File: config.mk
export PLATFORM = ihp-sg13g2
export DESIGN_NAME = seq_nibble_add_ctrl
export DESIGN_NICKNAME = d
export VERILOG_FILES = /design/src/rtl/seq_nibble_add_ctrl.sv
export SDC_FILE = /design/constraint.sdc
export NUM_CORES = 1
export LEC_CHECK = 0
export BUFFER_PORTS_ARGS = -buffer_cell sg13g2_buf_2
export CORE_MARGIN = 20
export CORE_UTILIZATION = 57
export CTS_CLUSTER_DIAMETER = 150
export DETAILED_ROUTE_END_ITERATION = 10
export PLACE_DENSITY = 0.87
export SETUP_SLACK_MARGIN = 0.5
export SLEW_MARGIN = 20
export SYNTH_ARGS = -nofsm -noshare
export SYNTH_HDL_FRONTEND = slang
export SYNTH_SLANG_ARGS = --single-unit
File: constraint.sdc
create_clock -name clk -period 2.4 [get_ports clk]
set_input_delay 0.48 -clock clk [delete_from_list [all_inputs] [get_ports clk]]
set_output_delay 0.48 -clock clk [all_outputs]
set_load 0.005 [all_outputs]
File: src/rtl/seq_nibble_add_ctrl.sv
// Sequential WIDTH-bit adder that time-shares an external 4-bit ripple adder, one nibble per cycle.
// Two requesters; define SEQ_ADD_RR_EN for round-robin arbitration, otherwise requester 0 has fixed priority.
module seq_nibble_add_ctrl #(
  parameter int unsigned WIDTH = 16
) (
  input  logic             clk,
  input  logic             rst,
  input  logic [1:0]       req_valid,
  output logic [1:0]       req_ready,
  input  logic [WIDTH-1:0] req_a0,
  input  logic [WIDTH-1:0] req_b0,
  input  logic [WIDTH-1:0] req_a1,
  input  logic [WIDTH-1:0] req_b1,
  input  logic [1:0]       req_cin,
  output logic             res_valid,
  input  logic             res_ready,
  output logic [WIDTH-1:0] res_sum,
  output logic             res_cout,
  output logic             res_id,
  output logic [3:0]       add_a,
  output logic [3:0]       add_b,
  output logic             add_cin,
  input  logic [3:0]       add_sum,
  input  logic             add_cout
);

  localparam int unsigned NIB   = WIDTH / 4;
  localparam int unsigned CNT_W = (NIB > 1) ? $clog2(NIB) : 1;

  typedef enum logic [1:0] {
    IDLE = 2'd0,
    RUN  = 2'd1,
    DONE = 2'd2
  } state_t;

  state_t             state_q, state_d;
  logic [WIDTH-1:0]   a_q, a_d;
  logic [WIDTH-1:0]   b_q, b_d;
  logic [WIDTH-1:0]   sum_q, sum_d;
  logic               carry_q, carry_d;
  logic               cout_q, cout_d;
  logic               id_q, id_d;
  logic [CNT_W-1:0]   cnt_q, cnt_d;
  logic [1:0]         grant_c;
  logic               last_nib_c;

`ifdef SEQ_ADD_RR_EN
  // ptr_q = 1 means requester 1 wins the next contended request
  logic ptr_q, ptr_d;

  always_comb begin
    grant_c = 2'b00;
    case (req_valid)
      2'b01:   grant_c = 2'b01;
      2'b10:   grant_c = 2'b10;
      2'b11:   grant_c = ptr_q ? 2'b10 : 2'b01;
      default: grant_c = 2'b00;
    endcase
  end
`else
  always_comb begin
    grant_c = 2'b00;
    case (req_valid)
      2'b01:   grant_c = 2'b01;
      2'b10:   grant_c = 2'b10;
      2'b11:   grant_c = 2'b01;
      default: grant_c = 2'b00;
    endcase
  end
`endif

  assign last_nib_c = (cnt_q == CNT_W'(NIB - 1));

  // Next-state, datapath and handshake outputs
  always_comb begin
    state_d   = state_q;
    a_d       = a_q;
    b_d       = b_q;
    sum_d     = sum_q;
    carry_d   = carry_q;
    cout_d    = cout_q;
    id_d      = id_q;
    cnt_d     = cnt_q;
    req_ready = 2'b00;
    res_valid = 1'b0;
    add_a     = 4'h0;
    add_b     = 4'h0;
    add_cin   = 1'b0;
`ifdef SEQ_ADD_RR_EN
    ptr_d     = ptr_q;
`endif

    case (state_q)
      IDLE: begin
        req_ready = grant_c;
        if (grant_c != 2'b00) begin
          state_d = RUN;
          id_d    = grant_c[1];
          a_d     = grant_c[1] ? req_a1 : req_a0;
          b_d     = grant_c[1] ? req_b1 : req_b0;
          carry_d = grant_c[1] ? req_cin[1] : req_cin[0];
          cnt_d   = '0;
`ifdef SEQ_ADD_RR_EN
          ptr_d   = ~grant_c[1];
`endif
        end
      end

      RUN: begin
        add_a   = 4'(a_q >> {cnt_q, 2'b00});
        add_b   = 4'(b_q >> {cnt_q, 2'b00});
        add_cin = carry_q;
        carry_d = add_cout;
        for (int unsigned i = 0; i < NIB; i++) begin
          if (cnt_q == CNT_W'(i)) begin
            sum_d[4*i +: 4] = add_sum;
          end
        end
        if (last_nib_c) begin
          cout_d  = add_cout;
          state_d = DONE;
        end else begin
          cnt_d = cnt_q + CNT_W'(1);
        end
      end

      DONE: begin
        res_valid = 1'b1;
        if (res_ready) begin
          state_d = IDLE;
        end
      end

      default: state_d = IDLE;
    endcase

    // A reset edge wins over any handshake, so never advertise acceptance then
    if (rst) begin
      req_ready = 2'b00;
    end
  end

  always_ff @(posedge clk) begin
    if (rst) begin
      state_q <= IDLE;
      a_q     <= '0;
      b_q     <= '0;
      sum_q   <= '0;
      carry_q <= 1'b0;
      cout_q  <= 1'b0;
      id_q    <= 1'b0;
      cnt_q   <= '0;
`ifdef SEQ_ADD_RR_EN
      ptr_q   <= 1'b0;
`endif
    end else begin
      state_q <= state_d;
      a_q     <= a_d;
      b_q     <= b_d;
      sum_q   <= sum_d;
      carry_q <= carry_d;
      cout_q  <= cout_d;
      id_q    <= id_d;
      cnt_q   <= cnt_d;
`ifdef SEQ_ADD_RR_EN
      ptr_q   <= ptr_d;
`endif
    end
  end

  assign res_sum  = sum_q;
  assign res_cout = cout_q;
  assign res_id   = id_q;

endmodule

* After elaboration in Yosys (flattened, before gate mapping)
Cells that the tools add are included.
Operators by class: $add $sub $neg 1, equality and inequality tests 12, shifts and indexed selects 2, muxes and demuxes 19, reductions and logical operators 13
Operator list (number):
- 2-to-1 mux 16 bit | 2
- right shift 16 x 4 -> 4 bit | 2
- 2-to-1 mux 2 bit | 7
- AND reduction 2 bit | 6
- == test 2 bit (second input constant) | 5
- 2-to-1 mux 4 bit | 2
- inequality test 2 bit (second input constant) | 4
- case mux 2 bit (2 select lines) | 2
- == test 2 x 1 -> 1 bit (second input constant) | 3
- case mux 2 bit (3 select lines) | 1
- AND reduction 3 bit | 2
- zero test 2 bit | 2
- 2-to-1 mux 1 bit | 4
- nonzero test 2 bit | 2
- adder 2 x 1 -> 2 bit (second input constant) | 1
- case mux 1 bit (2 select lines) | 1
- OR reduction 2 bit | 1
Storage, ports and cells: flip-flop bits (word level) 55, input bits 76, logic and storage cells 58

* Depth between registers and ports, before layout
Gate-level depths: netlist (run 1).
depth in word-level cells 6, depth in mapped cells 7, mapped depth without buffers 4

* Least setup slack after synthesis (run 1)
OpenSTA, ideal clock, no wires.
kind input port to output port, start input port req_valid[1], end output port req_ready[1], arrival time 944 ps, data required time 1920 ps, setup slack 976 ps, cell stages on the path 5, path through nor2b_1 -> buf_2 -> buf_8 -> inv_1 -> nor4_1
Between the ends: word-level cells in the longest chain between the ends 5, elaborated cells on any way between the ends 7
Ends and longest elaborated chain:
- start, declared | RTL line 8 | input logic [1:0] req_valid,
- == test 2 bit / == test 2 x 1 -> 1 bit (equally long branches) | RTL line 63 | case (req_valid)
- OR reduction 2 bit (no line)
- case mux 2 bit (2 select lines) (*) | RTL line 63
- 2-to-1 mux 2 bit (*) | RTL line 93 | case (state_q)
- 2-to-1 mux 2 bit (*) | RTL line 138 | if (rst) begin
- end, declared | RTL line 9 | output logic [1:0] req_ready,
Mark *: on every way between the ends. The rest lies on a longest branch, timed or not.

* Worst setup path in the final report (run 1)
start register cnt_q[1], end output port add_b[0]
Between the ends: word-level cells in the longest chain between the ends 2
Ends and longest elaborated chain:
- start, declared | RTL line 43 | logic [CNT_W-1:0] cnt_q, cnt_d;
- start signal, assigned | RTL line 164 | cnt_q <= cnt_d;
- right shift 16 x 4 -> 4 bit | RTL line 111 | add_b = 4'(b_q >> {cnt_q, 2'b00});
- 2-to-1 mux 4 bit | RTL line 93
- end, declared | RTL line 21 | output logic [3:0] add_b,
Every way passes these cells.

==> results.py, run 1 <==
metrics = {
    "outcome": {
        "status": "completed",
    },
    "critical_path": {
        "criticalPathCategory": "reg2out",
        "crit_fanout": 8,
        "crit_family": "buffers and inverters",
        "cp-endpoint": "add_b[0]",
        "worstSetupEndpointType": "output port",
        "start_kind": "flop",
        "crit_path_start": "cnt_q[1]",
        "r2r_end": "res_sum[7]",
        "crit_chain": "buf_1 > mux4_1 > and2_1 > buf_2",
        "slowest_delay_ns": 0.29,
        "reg2reg_depth": 5,
        "path_buf_inv": 2,
        "path_depth": 4,
        "rrSetupSlack_ns": 1.13,
        "crit_path_top_delay_cell": "dfrbpq_1",
        "worstPathArrival_ns": 1.26,
        "worstPathRequired_ns": 1.92,
        "r2r_start": "state_q[0]",
    },
    "detailed_routing": {
        "wl_metal4_microns": 283,
        "drc_errors": 0,
        "totalWireLength_microns": 11800,
        "wl_metal3_microns": 4790,
        "drt_first_pass_iters": 4,
        "drt.antenna.violating_nets": 0,
        "routedWlPerCell_microns": 24.2,
        "wl_metal2_microns": 6770,
        "routed_via_density": 5.29,
        "drt_iter0_drc": 130,
        "num_vias": 2593,
    },
    "synthesis": {
        "ys_warn_count": 1,
        "syn_area_per_cell_sq_um": 18.5,
        "ys_seq_area_frac": 0.465,
        "synthTopCellsByCount": "nor2_1 (67), dfrbpq_1 (55), mux2_1 (36), nor3_2 (32), nand2_1 (22)",
        "synth_most_common_cell": "nor2_1",
        "synth_top_cell_area_share": 0.465,
        "ys.flop_type": "dfrbpq_1",
        "synth_cell_type_count": 25,
        "synth-seq-cells": 55,
        "synth_area_leader_cell": "dfrbpq_1",
        "netlist_instances": 313,
        "synth.area.top_cells": "dfrbpq_1 (46%), mux2_1 (11%), nor3_2 (9.0%), nor2_1 (8.4%), mux4_1 (5.3%)",
        "netlist_area_sq_um": 5800,
    },
    "timing": {
        "rsz0062_at_grt": "false",
        "tightest_slew_ns": 0.415,
        "relSlewSlack": 0.835,
        "setup_viol": 0,
        "hold_viol": 0,
        "tns_ns": 0,
        "finalMaxSlewViolations": 0,
        "min_period_ns": 1.74,
        "finClkSkew_ns": 0.00455,
        "period_share": 0.726,
        "fmaxAchievable_mhz": 574,
        "drv_fanout": 0,
    },
    "cts": {
        "clockBufferDepth": 2,
        "clock-root-buffer": "buf_4",
        "cts_resized": 0,
        "tritoncts": "built",
        "postCtsHoldBufs": 0,
        "clk_pin_slew_worst_paths_ns": 0.05,
        "cts_max_level": 3,
        "numCtsBuffers": 9,
        "cts_setup_buffers": 0,
        "clk_latency_ns": 0.24,
        "cts.sinks": 55,
    },
    "finish": {
        "final_util": 0.757,
        "area_delta_synth_final_pct": 23.8,
        "nets": 567,
        "fill_cells": 447,
        "drive_gt1_frac": 0.306,
        "n_antenna_cell": 0,
        "final_cell_count_no_fill": 490,
    },
    "floorplanning": {
        "core.rowCount": 25,
        "die_h_microns": 141,
        "die-area_sq_um": 19800,
        "dieWidth_microns": 141,
        "core-area_sq_um": 9480,
        "n_tap_cell": 0,
        "start_util": 0.611,
        "io_pins": 106,
    },
    "place": {
        "hpwlAfterDp_microns": 9860,
        "placed_cells": 480,
        "portBuffers": 105,
        "gp_congestion": 0.536,
    },
    "min_path": {
        "holdCritPathClass": "reg2reg",
    },
    "pwr": {
        "pwr_density_cell_nw_per_um2": 270,
        "p_leak_nw": 178,
        "ir_drop_mv": 1.99,
    },
    "grt": {
        "grt_pass1_wl_microns": 18200,
        "antenna_found_initial": 0,
        "grt_overflow": 0,
        "grt_use_total": 0.0840,
        "grt_pass1_vias": 2785,
        "grt_max_degree": 9,
    },
    "job": {
        "cap_viol_max_count": 0,
    },
}
[per-layer routing]
layer   share of wire  vias up  GRT usage
Metal5              0        -          0
Metal4          0.024        0    0.00142
Metal3           0.40       44      0.120
Metal2           0.57     1137      0.228
Metal1              -     1412          -
[sequential cells by signal, summed over array words and instances (netlist names)]
name,flops
cnt_q,2
b_q,16
res_sum,16
carry_q,1
a_q,16
res_cout,1
res_id,1
state_q,2
[power by group]
group | internal (mW) | switching (mW)
Combinational | 0.147 | 0.131
Clock | 0.140 | 0.189
Sequential | 1.31 | 0.0235
[how the worst min path moves through the flow]
stage,startpoint,to,slack (ns),depth (start not counted)
after floorplan,res_id,res_id,0.27,2
after global placement,res_id,res_id,0.28,2
after detailed placement,res_id,res_id,0.29,2
after CTS,res_id,res_id,0.30,2
after global routing,res_sum[11],res_sum[11],0.32,2
final,res_id,res_id,0.30,2
[placed cells by master (no fill, tap or decap), drive strengths merged]
master  synthesis  final
buf            24    146
nor2           68     68
dfrbpq         55     55
tiehi           1     55
mux2           36     36
nor3           35     35
nand2          22     22
a21oi          19     19
nand2b         13     13
and2            9      9
nor2b           9      9
mux4            8      8
inv             3      4
nor4            3      3
nand3           3      3
and3            2      2
o21ai           1      1
nand3b          1      1
a221oi          1      1
[stage by stage]
| step | worst slack (ns) | total power [mW] | hold WS (ns) | instance area [sq um] |
|---|---|---|---|---|
| 6_report | 0.658 | 1.94 | 0.297 | 7180 |
| 5_1_grt | 0.570 | 2.00 | 0.318 | 7180 |
| 4_1_cts | 0.635 | 1.94 | 0.302 | 7180 |
| 3_5_place_dp | 0.556 | 1.62 | 0.287 | 7040 |
| 3_3_place_gp | 0.611 | 1.61 | 0.278 | 7040 |
| 2_1_floorplan | 0.976 | 1.54 | 0.269 | 6190 |
[area by class of cell]
type / instances / area [sq um] / share of cell area
multi-input combinational: 230 / 2750 / 0.383
sequential: 55 / 2690 / 0.375
timing repair buffer: 137 / 1190 / 0.165
tie: 55 / 399 / 0.0556
clock buffer: 9 / 131 / 0.0182
inverter: 3 / 16.3 / 0.00227
clock inverter: 1 / 5.44 / 0.000758
[tightest hold or removal path, delay by kind of cell, from the launching register on]
family / cells / cell delay (ns)
AOI/OAI and AO/OA: 1 / 0.04
and+or+nand+nor: 1 / 0.04
DFF: 1 / 0.19
[cells by family after synthesis]
| family | synth area share |
|---|---|
| mux | 0.165 |
| buf+inv | 0.0601 |
| compound gates | 0.0338 |
| flops | 0.465 |
| other cells | 0.00125 |
| simple gates | 0.275 |
Power figures use the tool's default switching activity.
==> run 2, diff against run 1 <==
Settings changed: CORE_UTILIZATION 57 to 53, PLACE_DENSITY 0.87 to 0.82.
Clock period 2.4 ns to 1.7 ns, I/O delays scaled along.
==> results.py, run 2 (same netlist as run 1, synthesis figures left out) <==
metrics = {
    "place": {
        "place_ws_ns": 0.319,
        "portBuffers": 105,
        "hpwlAfterDp_microns": 9810,
        "gp_congestion": 0.550,
    },
    "cts": {
        "clockBufferDepth": 2,
        "clk_pin_slew_worst_paths_ns": 0.05,
        "cts_max_level": 3,
        "numCtsBuffers": 9,
        "clk_latency_ns": 0.23,
        "cts.sinks": 55,
        "tritoncts": "built",
        "postCtsHoldBufs": 0,
        "clock-root-buffer": "buf_4",
    },
    "finish": {
        "mostFrequentLayoutCells": "buf_2 (113), nor2_1 (67), tiehi (55)",
        "area_delta_synth_final_pct": 29.9,
        "layout_commonest_cell": "buf_2",
        "final_util": 0.736,
        "n_antenna_cell": 0,
        "fill_cells": 467,
        "nets": 583,
        "drive_gt1_frac": 0.352,
    },
    "pwr": {
        "p_seq_frac": 0.679,
        "p_total_mw": 2.77,
        "intPower_mw": 2.28,
        "switching_share": 0.175,
        "p_leak_nw": 215,
        "pwr-share-comb": 0.157,
        "p_switching_uw": 484,
        "p_clk_frac": 0.164,
        "ir_drop_mv": 5.60,
        "pwr_density_cell_nw_per_um2": 368,
    },
    "timing": {
        "hold_viol": 0,
        "period_share": 0.754,
        "min_period_ns": 1.28,
        "finClkSkew_ns": 0.00619,
        "tns_ns": 0,
        "relSlewSlack": 0.900,
        "fmaxAchievable_mhz": 780,
        "rsz0062_at_grt": "true",
        "finalMaxSlewViolations": 0,
        "drv_fanout": 0,
        "worst_slack_ns": 0.418,
        "tightest_slew_ns": 0.250,
        "setup_viol": 0,
    },
    "floorplanning": {
        "n_tap_cell": 0,
        "io_pins": 106,
        "dieWidth_microns": 145,
        "start_util": 0.566,
        "die_h_microns": 145,
        "core-area_sq_um": 10200,
        "core.rowCount": 26,
        "die-area_sq_um": 20900,
    },
    "detailed_routing": {
        "num_vias": 2691,
        "drt_iter0_drc": 163,
        "drt_first_pass_iters": 4,
        "totalWireLength_microns": 12300,
        "drt.antenna.violating_nets": 0,
        "routed_via_density": 5.32,
        "routedWlPerCell_microns": 24.3,
        "drc_errors": 0,
    },
    "critical_path": {
        "reg2reg_depth": 8,
        "start_kind": "flop",
        "rrSetupSlack_ns": 0.53,
        "worstSetupEndpointType": "output port",
        "crit_fanout": 7,
        "worstPathArrival_ns": 0.94,
        "worstPathRequired_ns": 1.36,
        "criticalPathCategory": "reg2out",
    },
    "grt": {
        "grt_overflow": 0,
        "grt_max_degree": 9,
        "grt_pass1_wl_microns": 18700,
        "grt_pass1_vias": 2798,
        "grt_use_total": 0.0799,
        "antenna_found_initial": 0,
    },
    "job": {
        "cap_viol_max_count": 0,
    },
    "min_path": {
        "whs_path_depth": 2,
        "holdCritPathClass": "reg2reg",
    },
    "outcome": {
        "status": "completed",
    },
}
run 2: cell types whose count changed in the layout (fill, tap and decap cells not counted), moves of 3 or more:
cell	change
dfrbpq_2	+4
buf_4	+4
buf_1	-3
buf_2	+7
buf_8	+7
dfrbpq_1	-4
run 2: per-stage QoR:
step           hold WS (ns)  cells  area [sq um]
2_1_floorplan         0.269    367          6190
3_3_place_gp          0.276    479          7050
3_5_place_dp          0.274    479          7050
4_1_cts               0.286    497          7320
5_1_grt               0.274    506          7530
6_report              0.288    506          7530
run 2: area by class of cell:
cell class / instances / area (sq um) / area share
Multi-Input combinational cell: 230 / 2780 / 0.369
Sequential cell: 55 / 2700 / 0.359
Timing Repair Buffer: 153 / 1500 / 0.199
Tie cell: 55 / 399 / 0.0530
Clock buffer: 9 / 131 / 0.0173
Inverter: 3 / 18.1 / 0.00241
Clock inverter: 1 / 5.44 / 0.000723
run 2: metal layers:
metal,wire length (microns),global-route usage,vias to the layer above
Metal2,6960,0.214,1196
Metal4,363,0,0
Metal5,0,0,-
Metal1,-,-,1444
Metal3,4980,0.118,51
run 2: what timing repair did:
item | in CTS | in global routing
setup endpoints to repair | 19 | 22
pin swaps | 5 | 3
setup buffers | 8 | 9
resized for setup | 14 | 16
run 2: power by group through the flow:
stage,logic [mW],registers (mW),clock network [mW]
after floorplan,0.283,1.89,0
after global placement,0.378,1.90,0
after detailed placement,0.388,1.91,0
after CTS,0.407,1.88,0.473
after global routing,0.474,1.88,0.513
final,0.435,1.88,0.454
run 2: critical path, stage by stage, from the launching register on:
cell      delay, ns
dfrbpq_2       0.25
buf_2          0.16
mux4_1         0.15
and2_1         0.08
buf_2          0.08
run 2: path summary, 6_finish.rpt:
check	from	end
min	res_id	res_id
max reg2reg	state_q[1]	res_sum[5]
max	cnt_q[1]	add_a[2]
min reg2reg	res_id	res_id
